<file path="src/rtl/rc4_prga_encrypt.sv">
// RC4 keystream generator (PRGA) with XOR stage: encrypts MSG_LEN plaintext
// bytes from a ROM into a ciphertext RAM using an already-scheduled S RAM.
module rc4_prga_encrypt #(
   parameter int MSG_LEN = 32,
   parameter int MSG_AW  = 5
) (
   input  logic              clk,
   input  logic              reset,
   input  logic              start,
   output logic              busy,
   output logic              done,
   output logic [7:0]        s_addr,
   output logic [7:0]        s_wrdata,
   output logic              s_wren,
   input  logic [7:0]        s_rddata,
   output logic [MSG_AW-1:0] pt_addr,
   input  logic [7:0]        pt_rddata,
   output logic [MSG_AW-1:0] ct_addr,
   output logic [7:0]        ct_wrdata,
   output logic              ct_wren
);

   localparam logic [MSG_AW-1:0] K_LAST = MSG_AW'(MSG_LEN - 1);

   typedef enum logic [3:0] {
      IDLE, RD_I, WAIT_I, RD_J, WAIT_J, WR_I, WR_J, RD_F, WAIT_F, WR_CT, DONE
   } state_e;

   state_e            state_q, state_d;
   logic [7:0]        i_q, i_d;
   logic [7:0]        j_q, j_d;
   logic [MSG_AW-1:0] k_q, k_d;
   logic [7:0]        si_q, si_d;
   logic [7:0]        sj_q, sj_d;

   always_ff @(posedge clk) begin
      if (reset) begin
         state_q <= IDLE;
         i_q     <= '0;
         j_q     <= '0;
         k_q     <= '0;
         si_q    <= '0;
         sj_q    <= '0;
      end else begin
         state_q <= state_d;
         i_q     <= i_d;
         j_q     <= j_d;
         k_q     <= k_d;
         si_q    <= si_d;
         sj_q    <= sj_d;
      end
   end

   // Addresses are driven combinationally in the issuing state; the two-cycle
   // memory latency is absorbed by the WAIT states, so read data lands exactly
   // in the state that consumes it.
   always_comb begin
      state_d   = state_q;
      i_d       = i_q;
      j_d       = j_q;
      k_d       = k_q;
      si_d      = si_q;
      sj_d      = sj_q;
      busy      = (state_q != IDLE) && (state_q != DONE);
      done      = 1'b0;
      s_addr    = '0;
      s_wrdata  = '0;
      s_wren    = 1'b0;
      pt_addr   = '0;
      ct_addr   = '0;
      ct_wrdata = '0;
      ct_wren   = 1'b0;

      unique case (state_q)
         IDLE: begin
            if (start) begin
               i_d     = '0;
               j_d     = '0;
               k_d     = '0;
               state_d = RD_I;
            end
         end
         RD_I: begin
            i_d     = i_q + 8'd1;
            s_addr  = i_q + 8'd1;
            state_d = WAIT_I;
         end
         WAIT_I: state_d = RD_J;
         RD_J: begin
            si_d    = s_rddata;
            j_d     = j_q + s_rddata;
            s_addr  = j_q + s_rddata;
            state_d = WAIT_J;
         end
         WAIT_J: state_d = WR_I;
         WR_I: begin
            sj_d     = s_rddata;
            s_addr   = i_q;
            s_wrdata = s_rddata;
            s_wren   = 1'b1;
            state_d  = WR_J;
         end
         // When i == j this rewrites the same location with the original S[i].
         WR_J: begin
            s_addr   = j_q;
            s_wrdata = si_q;
            s_wren   = 1'b1;
            state_d  = RD_F;
         end
         RD_F: begin
            s_addr  = si_q + sj_q;
            pt_addr = k_q;
            state_d = WAIT_F;
         end
         WAIT_F: state_d = WR_CT;
         WR_CT: begin
            ct_addr   = k_q;
            ct_wrdata = s_rddata ^ pt_rddata;
            ct_wren   = 1'b1;
            if (k_q == K_LAST) begin
               state_d = DONE;
            end else begin
               k_d     = k_q + 1'b1;
               state_d = RD_I;
            end
         end
         DONE: begin
            done    = 1'b1;
            state_d = IDLE;
         end
         default: state_d = IDLE;
      endcase
   end

endmodule

</file>
<file path="config.mk">
export PLATFORM = asap7
export DESIGN_NAME = rc4_prga_encrypt
export DESIGN_NICKNAME = d
export VERILOG_FILES = /design/src/rtl/rc4_prga_encrypt.sv
export SDC_FILE = /design/constraint.sdc
export NUM_CORES = 1
export LEC_CHECK = 0
export BUFFER_PORTS_ARGS = -buffer_cell BUFx2_ASAP7_75t_R
export CORE_MARGIN = 1
export CORE_UTILIZATION = 45
export CORNER = BC
export CTS_CLUSTER_SIZE = 20
export DETAILED_ROUTE_END_ITERATION = 6
export GPL_ROUTABILITY_DRIVEN = 1
export GPL_TIMING_DRIVEN = 0
export PLACE_DENSITY = 0.73
export RECOVER_POWER = 100
export SLEW_MARGIN = 25
export SYNTH_ARGS = -nofsm -noshare
export SYNTH_HDL_FRONTEND = slang
export SYNTH_SLANG_ARGS = --single-unit
</file>
<file path="constraint.sdc">
# times in ps, capacitances in fF
create_clock -name clk -period 260 [get_ports clk]
set_input_delay 26 -clock clk [delete_from_list [all_inputs] [get_ports clk]]
set_output_delay 26 -clock clk [all_outputs]
set_load 1 [all_outputs]
</file>
Word level (Yosys, flattened, before mapping):

Index checks and enable logic that the tools add are counted.

* add/subtract/negate cells: 4
* eq/ne operators: 14
* mux-type cells: 17
* bitwise operators: 1
* reductions and logical operators: 10

Operators by type and width (number)
* one-hot mux 8 bit (2 select lines): 3
* one-hot mux 4 bit (10 select lines): 1
* one-hot mux 8 bit (5 select lines): 1
* two-way mux 5 bit: 4
* adder 8 bit: 2
* equality test 4 x 3 -> 1 bit (second input constant): 4
* two-way mux 8 bit: 2
* equality test 4 bit (second input constant): 3
* one-hot mux 5 bit (2 select lines): 1
* adder 8 x 1 -> 8 bit (second input constant): 1
* equality test 4 x 2 -> 1 bit (second input constant): 2
* two-way mux 4 bit: 2
* XOR 8 bit: 1
* nonzero test 2 bit: 3
* adder 5 x 1 -> 5 bit (second input constant): 1
* equality test 5 bit (second input constant): 1
* equality test 4 x 1 -> 1 bit (second input constant): 1
* zero test 4 bit: 1
* inequality test 2 bit (second input constant): 2
* inequality test 4 bit (second input constant): 1
* AND reduction 2 bit: 2
* nonzero test 4 bit: 1
* two-way mux 1 bit: 3
* AND reduction 3 bit: 1
* other kinds (2): 2

* register bits after elaboration: 41
* bits of input ports: 19
* output and inout bits: 38
* logic and storage cells: 52

Depth between registers and ports, before layout:

Gate-level depths: netlist of run 1.

* depth in word-level cells: 3
* depth in mapped cells: 9
* mapped depth without buffers: 9

Least setup slack after synthesis of run 1:

Ideal clock, no wire load.

* path type: flip-flop to output port
* from: register sj_q[0]
* to: output port s_addr[6]
* arrival: 214.8 ps
* required time: 234.0 ps
* slack: 19.2 ps
* stages on the path, launching flop included: 10
* path buffers: 0
* cell sequence: DFFHQNx1 -> NOR2x1 -> FAx1 -> MAJx2 -> MAJx2 -> MAJx2 -> MAJx2 -> XOR2x2 -> AO21x1 -> OR3x1

* longest elaborated chain between the ends: 2

RTL lines
* start, declared: RTL line 34 `logic [7:0] sj_q, sj_d;`
* start signal, assigned: RTL line 50 `sj_q <= sj_d;`
* adder 8 bit: RTL line 111 `s_addr = si_q + sj_q;`
* one-hot mux 8 bit (5 select lines): RTL line 74 `unique case (state_q)`
* end, declared: RTL line 12 `output logic [7:0] s_addr,`

Every way passes these cells.

Final worst setup path of run 1:

Same ends and word-level chain as after synthesis.

==> metrics, run 1 <==
status finished with violations; failing checks setup timing; clock tree buffer depth 2; Top FF cell, synth DFFHQNx1; setup slack at placement -4.78 ps; grt M4 use 2.87%; highest clock rate 3.32 GHz; Final WS setup -41.3 ps; most common cell in the netlist DFFHQNx1; leading area contributor after synthesis DFFHQNx1; first-pass GRT wire length 1.78 mm; Worst Hold Class input port to flop; Placeable Area 107 sq um; number of CTS-inserted buffers 5; max_cap viols 0; pwr/cell area 10600 nW/um^2; clock slew at the register clock pins of the worst setup and hold paths 31 ps; Crit. End Element output port; via count 4016; crit path buf inv count 1; crit-path max FO 2; Final period util 116%; first-pass iteration count of the detailed router 4; Routed wire per std cell 2.03 um; post-synth cell types 43; most used routing layer M2; M2 usage 20.1%; Layout area overhead 20.2%; DP HPWL 868 um; max_slew headroom 74.6%; WS Path Type flop to output port; die height 12.5 um; # clock sinks 41; Cells after Synth 406; CTS tree built; worst hold stages 2; M3 Usage GRT 19.3%; Worst-Skew Late Latency 42 ps; Detailed Route WL 1.15 mm; number of cell rows 38; crit path cell chain NOR2x1, FAx1, MAJx2, MAJx2, MAJx2, MAJx2, XOR2x2, AO21x1, OR3x1, BUFx3; CP delay by family, top adder cells; Worst EP arrival 275 ps; wire length on M2 427 um; Worst Path Required 234 ps; fin. max-slew vios 0; worst slew pin tran 81.3 ps; initial core utilization 46.0%; I/O Buffers 53; top cells by count, synth DFFHQNx1 (41), INVx1 (29), OA211x2 (29); average size of a mapped cell 0.121 sq um; clock skew 4.47 ps; Peak VDD IR 3.69 mV; share of the synthesized area in the top cell type 24.3%; Async SR Flop Fraction 0%; H-tree levels 2; Yosys reg bits 41; post-layout minimum cycle time 301 ps; fillcell total 555; CP most frequent cell MAJx2; YS warnings 1; Syn Nets 427; sequential fraction of the synthesis area 24.3%; R2R setup slack -17 ps; Die Area 155 sq um; DRC viols 0; Die X 12.5 um; proportion of layout cells with a drive suffix above 1 52.2%; area of the multi-input gates 33.0 sq um; GRT Total Usage 9.03%; CP startpoint kind flop; remaining global-route overflow 0; P_leak 44.0 nW; n_diodes 0; unrepaired setup endpoints after global routing true; Nets 510; Seq. cell area 12.0 sq um; slowest stage cell on the critical path DFFHQNx1; Initial DRC Count 79; IO Count 57; final hold slack 6.45 ps; M4 WL post-DR 122 um; final setup fails 25; cells on worst reg2reg path 9; antenna viol nets, final 0; Fin. Hold Viols 0; Mapped Area 49.2 sq um; largest net degree at the start of global routing 14; vias in the first global route 3796; vias per cell 7.10; CTS root buf BUFx2; cell depth of the worst setup path 10; RePlAce Congestion 0.580; WL M3 573 um; Synth area leaders DFFHQNx1 (24%), OA211x2 (6.9%), XOR2x2 (5.5%); worst stage delay on the critical path 44 ps
==> sequential cells by signal, summed over array words and instances (netlist names) <==
name     flops
i_q          8
j_q          8
k_q          5
si_q         8
sj_q         8
state_q      4
==> per-layer routing <==
layer	share of wire [%]	vias up
M2	37	2175
M6	0	0
M5	2.0	0
M4	11	35
M3	50	246
M1	-	1560
M7	0	-
==> power breakdown <==
| part | switching, mW | internal, mW |
|---|---|---|
| Sequential | 0.00732 | 0.248 |
| Combinational | 0.0785 | 0.0754 |
| Clock | 0.0872 | 0.130 |
| Total | 0.173 | 0.453 |
==> cells by family (layout without fill, tap and decap cells) <==
group,count (synthesis),in the layout,synth area share [%]
adder cells (fa/ha/maj),15,15,4.30
XOR/XNOR,34,34,11.2
AO/OA/AOI/OAI,103,103,24.5
AND/OR/NAND/NOR,144,144,26.7
buffers and inverters,69,153,8.92
flip-flops,41,41,24.3
==> cell type report <==
| class | instances | area share, % |
|---|---|---|
| Buffer | 31 | 4.69 |
| Multi-Input combinational cell | 296 | 55.9 |
| Sequential cell | 41 | 20.3 |
| Clock buffer | 8 | 2.15 |
| Tap cell | 76 | 3.75 |
| Inverter | 36 | 2.89 |
| Timing Repair Buffer | 78 | 10.4 |
==> per-stage QoR <==
stage	setup TNS, ps	instance area, sq um	cells	utilization [%]	power, mW
final	-348	59.1	566	55.3	0.626
after global routing	-612	59.1	566	55.3	0.640
after CTS	-123	58.2	556	54.5	0.622
after detailed placement	-4.78	55.3	535	51.7	0.409
after global placement	-3.49	55.3	535	51.7	0.407
after floorplan	0	49.2	406	-	0.383
==> worst paths after layout <==
check,from,end
worst max-delay path,sj_q[0]$_SDFFE_PP0P_,s_addr[6]
worst min-delay path,s_rddata[2],si_q[2]$_SDFFE_PP0P_
worst max register to register,state_q[0]$_SDFFE_PP0P_,k_q[2]$_SDFFE_PP0P_
worst min register to register,i_q[7]$_SDFFE_PP0P_,i_q[7]$_SDFFE_PP0P_
==> layout by cell type (no fill, tap or decap), types with 10 or more instances in the layout <==
cell type / n
AND2x2: 25
AND3x1: 16
AO21x1: 15
AOI21x1: 10
BUFx2: 73
BUFx3: 33
DFFHQNx1: 40
INVx1: 29
MAJx2: 13
NAND2x1: 26
NOR2x1: 27
OA211x2: 29
OA21x2: 16
OAI21x1: 10
OAI22x1: 11
OR3x1: 20
XNOR2x2: 14
XOR2x2: 17
==> timing repair <==
item	CTS	global route
pin swaps	10	5
setup buffers	13	12
hold buffers	0	0
endpoints found under the setup margin	14	16
resized for setup	25	12
Power figures use the tool's default switching activity.
==> run 2, diff against run 1 <==
MAX_ROUTING_LAYER = M5   (was not set)
clock period = 283 ps   (was 260 ps; I/O delays follow)
==> run 2 against run 1 <==
Compared with the run above: the flow still finishes with violations (setup timing); final area is 2.2% lower; non-clock buffer count is 8 lower; critical endpoint unchanged; largest power group unchanged; critical path type unchanged; power is 9.2% lower.
==> metrics, run 2 (same netlist as run 1, synthesis figures left out) <==
status finished with violations; failing checks setup timing; DP HPWL 868 um (unchanged); max_slew headroom 86.1% (+12 points); Placeable Area 107 sq um (unchanged); Worst Hold Class input port to flop; clock slew at the register clock pins of the worst setup and hold paths 31 ps (about the same); WS Path Type flop to output port; M4 WL post-DR 115 um (-5.7%); GRT Total Usage 11.7% (+2.7 points); pwr/cell area 9830 nW/um^2 (-7.2%); via count 3951 (-1.6%); IO Count 57 (unchanged); M3 Usage GRT 19.1% (-0.20 points); CP most frequent cell MAJx2; Hold Buf Count CTS 0 (unchanged); Crit. End Element output port; fin. max-slew vios 0 (unchanged); unrepaired setup endpoints after global routing true; Nets 502 (-1.6%); vias in the first global route 3788 (-0.21%); remaining global-route overflow 0 (unchanged); clock skew 4.26 ps (-0.213 ps); CTS root buf BUFx2; clock tree buffer depth 2 (unchanged); post-layout minimum cycle time 303 ps; number of cell rows 38 (unchanged); Worst EP arrival 275 ps (about the same); n_diodes 0 (unchanged); proportion of layout cells with a drive suffix above 1 50.6% (-1.6 points); crit path cell chain INVx2, FAx1, MAJx2, MAJx2, MAJx2, MAJx2, XOR2x2, AO21x1, OR3x1, BUFx3; die height 12.5 um (unchanged); setup slack at placement 15.9 ps (+20.6 ps); antenna viol nets, final 0 (unchanged); first-pass iteration count of the detailed router 4 (unchanged); max_cap viols 0 (unchanged); Worst-Skew Late Latency 42 ps (about the same); initial core utilization 46.0% (unchanged); Die Area 155 sq um (unchanged); CP delay by family, top adder cells; highest clock rate 3.30 GHz; H-tree levels 2 (unchanged); number of CTS-inserted buffers 5 (unchanged); M2 usage 20.5% (+0.43 points); CP startpoint kind flop; Fin. Hold Viols 0 (unchanged); crit-path max FO 2 (unchanged); Peak VDD IR 3.40 mV (-8.0%); Worst Path Required 255 ps (+21 ps); Routed wire per std cell 2.04 um (+0.37%); fin util 54.1% (-1.2 points); grt M4 use 2.39% (-0.47 points); most used routing layer M2; Final period util 107%; DRC viols 0 (unchanged); final setup fails 7 (-72%); Detailed Route WL 1.14 mm (-1.0%); worst slew pin tran 44.5 ps (-36.8 ps); worst stage delay on the critical path 45 ps (about the same); vias per cell 7.08 (-0.21%); most common cell after layout, fill and taps aside BUFx2; slowest stage cell on the critical path DFFHQNx1; Die X 12.5 um (unchanged); Final WS setup -20.5 ps (+20.9 ps); I/O Buffers 53 (unchanged); # clock sinks 41 (unchanged); WL M3 561 um (-2.1%); wire length on M2 429 um (+0.47%); RePlAce Congestion 0.631 (+8.9%); final hold slack 9.16 ps (+2.70 ps); crit path buf inv count 2 (+1); Initial DRC Count 89 (+13%); CTS tree built; P_leak 41.9 nW (-4.9%); most frequent cells in the layout BUFx2 (76), DFFHQNx1 (40), INVx1 (29), OA211x2 (29); Layout area overhead 17.6%; largest net degree at the start of global routing 14 (unchanged); first-pass GRT wire length 1.77 mm (-0.45%)
[run 2: layout make-up]
cell class,count,area [sq um]
multi-input cells,296,32.8
clock buffers,8,1.27
inverters,36,1.71
well taps,76,2.22
plain buffers,33,2.65
fillers,559,49.1
flip-flops and latches,41,12.0
repair buffers,68,5.23
[run 2: stage by stage]
stage          power, mW  cell area [sq um]  instances  setup TNS (ps)
2_1_floorplan      0.352               49.2        406               0
3_3_place_gp       0.374               55.3        535               0
3_5_place_dp       0.375               55.3        535               0
4_1_cts            0.569               57.8        556           -27.3
5_1_grt            0.580               57.8        558            -253
6_report           0.568               57.8        558           -62.7
[run 2: timing repair]
action,4_1_cts,5_1_grt
setup buffers,13,2
pin swaps,7,2
gates resized for setup,6,7
endpoints found under the setup margin,5,13
[run 2: worst paths after layout]
kind,end,cells past startpoint,slack [ps],start
max,s_addr[6],10,-20,si_q[1]$_SDFFE_PP0P_
min,si_q[2]$_SDFFE_PP0P_,2,9,s_rddata[2]
max reg2reg,k_q[2]$_SDFFE_PP0P_,9,33,state_q[2]$_SDFFE_PP0P_
min reg2reg,i_q[7]$_SDFFE_PP0P_,1,53,i_q[7]$_SDFFE_PP0P_
[run 2: metal layers]
layer / share of wire [%] / vias to the layer above
M3: 49 / 225
M7: 0 / -
M1: - / 1543
M5: 2.5 / 0
M4: 10 / 39
M2: 38 / 2144
M6: 0 / 0
[run 2: power by group]
group	switching, mW	internal, mW
combinational	0.0700	0.0642
sequential	0.00668	0.228
clock	0.0805	0.119
==> run 3, diff against run 2 <==
CORE_ASPECT_RATIO = 1.4   (was not set)
RECOVER_POWER = not set   (was 100)
clock period = 330 ps   (was 283 ps; I/O delays follow)
==> run 3 against run 2 <==
Compared with the run above: the flow now finishes without violations; utilization decreased by 1.3 points; die area grew 0.39%; first-iteration DRC count up 55%; non-clock buffer count is 15 lower; count of clock-buffer cells in the layout down 1; global-route usage down 0.56 points; setup slack improved by 31 ps; critical endpoint unchanged; largest cell class unchanged; final area is 2.4% lower.
==> metrics, run 3 (same netlist as run 1, synthesis figures left out) <==
postcts setup bufs 0 (-13); unrepaired setup endpoints after global routing false; vias per cell 6.82 (-3.6%); # clock sinks 41 (unchanged); PostCTS Resize Cnt 0 (-6); Hold Buf Count CTS 0 (unchanged); power share of the combinational group 26.5% (+2.9 points); initial core utilization 46.0% (about the same); most common cell after layout, fill and taps aside BUFx2; worst hold stages 2 (unchanged); Sw Ratio 30.2% (+2.5 points); CP startpoint kind flop; crit path launch sj_q[0]$_SDFFE_PP0P_; Detailed Route WL 1.10 mm (-2.8%); clock slew at the register clock pins of the worst setup and hold paths 18 ps (-13 ps); Worst EP arrival 286 ps (+11 ps); Worst Hold Class input port to flop; clock skew 2.86 ps (-1.40 ps); Hold EP sj_q[2]$_SDFFE_PP0P_; Psw 129 uW (-18%); H-tree levels 2 (unchanged); Crit. End Element output port; pwr/cell area 7580 nW/um^2 (-23%); Layout area overhead 14.8%; most frequent cells in the layout BUFx2 (75), DFFHQNx1 (41), INVx1 (29), OA211x2 (29); Worst R2R End j_q[6]$_SDFFE_PP0P_; status complete, no violations; remaining global-route overflow 0 (unchanged); R2R setup slack 102 ps (+69 ps); WS Path Type flop to output port; P_leak 38.9 nW (-7.0%); internal power 299 uW (-27%); crit path cell chain NOR2x1, FAx1, MAJx2, MAJx2, MAJx2, MAJx2, XOR2x2, AO21x1, OR3x1, BUFx2; max_cap viols 0 (unchanged); worst stage delay on the critical path 49 ps (+4 ps); Nets 487 (-3.0%); r2r startpoint j_q[0]$_SDFFE_PP0P_; CTS root buf BUFx4; n_diodes 0 (unchanged); Die X 10.8 um (-13%); via count 3800 (-3.8%); Initial DRC Count 138 (+55%); clock share of power 26.3% (-8.8 points); DRC viols 0 (unchanged); final setup fails 0 (-7); total negative setup slack 0 ps (+62.7 ps); final hold slack 13.5 ps (+4.36 ps); slowest stage cell on the critical path DFFHQNx1; fin. max-slew vios 0 (unchanged); WL M3 586 um (+4.5%); max_slew headroom 83.8% (-2.3 points); vias in the first global route 3624 (-4.3%); IO Count 57 (unchanged); crit-path max FO 4 (+2); cells on worst reg2reg path 9 (unchanged); Final period util 96.7%; die height 14.4 um (+15%); worst slew pin tran 51.9 ps (+7.44 ps); highest clock rate 3.13 GHz; GRT Total Usage 11.2% (-0.56 points); Peak VDD IR 3.20 mV (-5.8%); clock tree buffer depth 2 (unchanged); number of cell rows 45 (+18%); Routed wire per std cell 1.98 um (-2.6%); CP most frequent cell MAJx2; post-layout minimum cycle time 319 ps; register share of total power 47.1% (+5.8 points); first-pass iteration count of the detailed router 4 (unchanged); Fin. Hold Viols 0 (unchanged); I/O Buffers 53 (unchanged); RePlAce Congestion 0.629 (-0.38%); Worst-Skew Late Latency 42 ps (about the same); largest net degree at the start of global routing 13 (-1); CTS tree built; M4 WL post-DR 86 um (-25%); first-pass GRT wire length 1.76 mm (-0.40%); fillcell total 598 (+7.0%); Die Area 156 sq um (+0.39%); Worst Path Required 297 ps (+42 ps); number of CTS-inserted buffers 5 (unchanged); hold wc startpoint s_rddata[2]; Placeable Area 107 sq um (about the same); antenna viol nets, final 0 (unchanged); DP HPWL 877 um (+1.1%); wire length on M2 403 um (-6.1%); proportion of layout cells with a drive suffix above 1 49.0% (-1.6 points)
## run 3: worst max path at each step
stage	to	slack (ps)	cells past startpoint
after floorplan	s_addr[6]	82	9
after global placement	s_addr[6]	61	10
after detailed placement	s_addr[6]	59	10
after CTS	s_addr[6]	11	10
after global routing	s_addr[6]	3	10
final	s_addr[6]	11	10
## run 3: cell type report
cell class / count / area (sq um) / share of cell area (%)
inverter: 36 / 1.72 / 3.05
clock inverter: 1 / 0.0729 / 0.129
multi-input combinational: 296 / 32.8 / 58.2
sequential: 41 / 12.0 / 21.2
timing repair buffer: 53 / 3.86 / 6.85
tap: 90 / 2.62 / 4.65
buffer: 33 / 2.67 / 4.73
clock buffer: 7 / 0.700 / 1.24
## run 3: critical path, delay by kind of cell (launching register included)
| kind | cells | cell delay [ps] |
|---|---|---|
| AOI/OAI and AO/OA | 1 | 15 |
| adders and majority gates | 5 | 111 |
| and+or+nand+nor | 2 | 34 |
| buffers and inverters | 1 | 14 |
| DFF | 1 | 49 |
| xor gates and xnor gates | 1 | 19 |
## run 3: power by group through the flow
stage               Sequential, mW  Combinational (mW)  Clock (mW)
global placement             0.209               0.112           0
floorplan                    0.208              0.0937           0
CTS                          0.202               0.113       0.114
detailed placement           0.209               0.113           0
finish                       0.202               0.113       0.113
global route                 0.202               0.118       0.120
## run 3: through the flow
stage | std cells | setup slack, ps | cell area [sq um] | util [%] | power, mW
after detailed placement | 549 | 58.8 | 55.7 | 52.1 | 0.322
after global routing | 557 | 3.06 | 56.4 | 52.8 | 0.440
final | 557 | 10.8 | 56.4 | 52.8 | 0.428
after CTS | 557 | 10.6 | 56.4 | 52.8 | 0.429
after global placement | 549 | 60.7 | 55.7 | 52.1 | 0.321
after floorplan | 406 | 82.2 | 49.2 | - | 0.302
## run 3: layer usage
metal	global-route usage, %	part of all wire [%]	vias up
M2	18.2	37	2056
M5	1.75	2.4	0
M1	-	-	1513
M4	1.83	7.8	29
M3	19.3	53	202
M6	-	0	0
M7	-	0	-
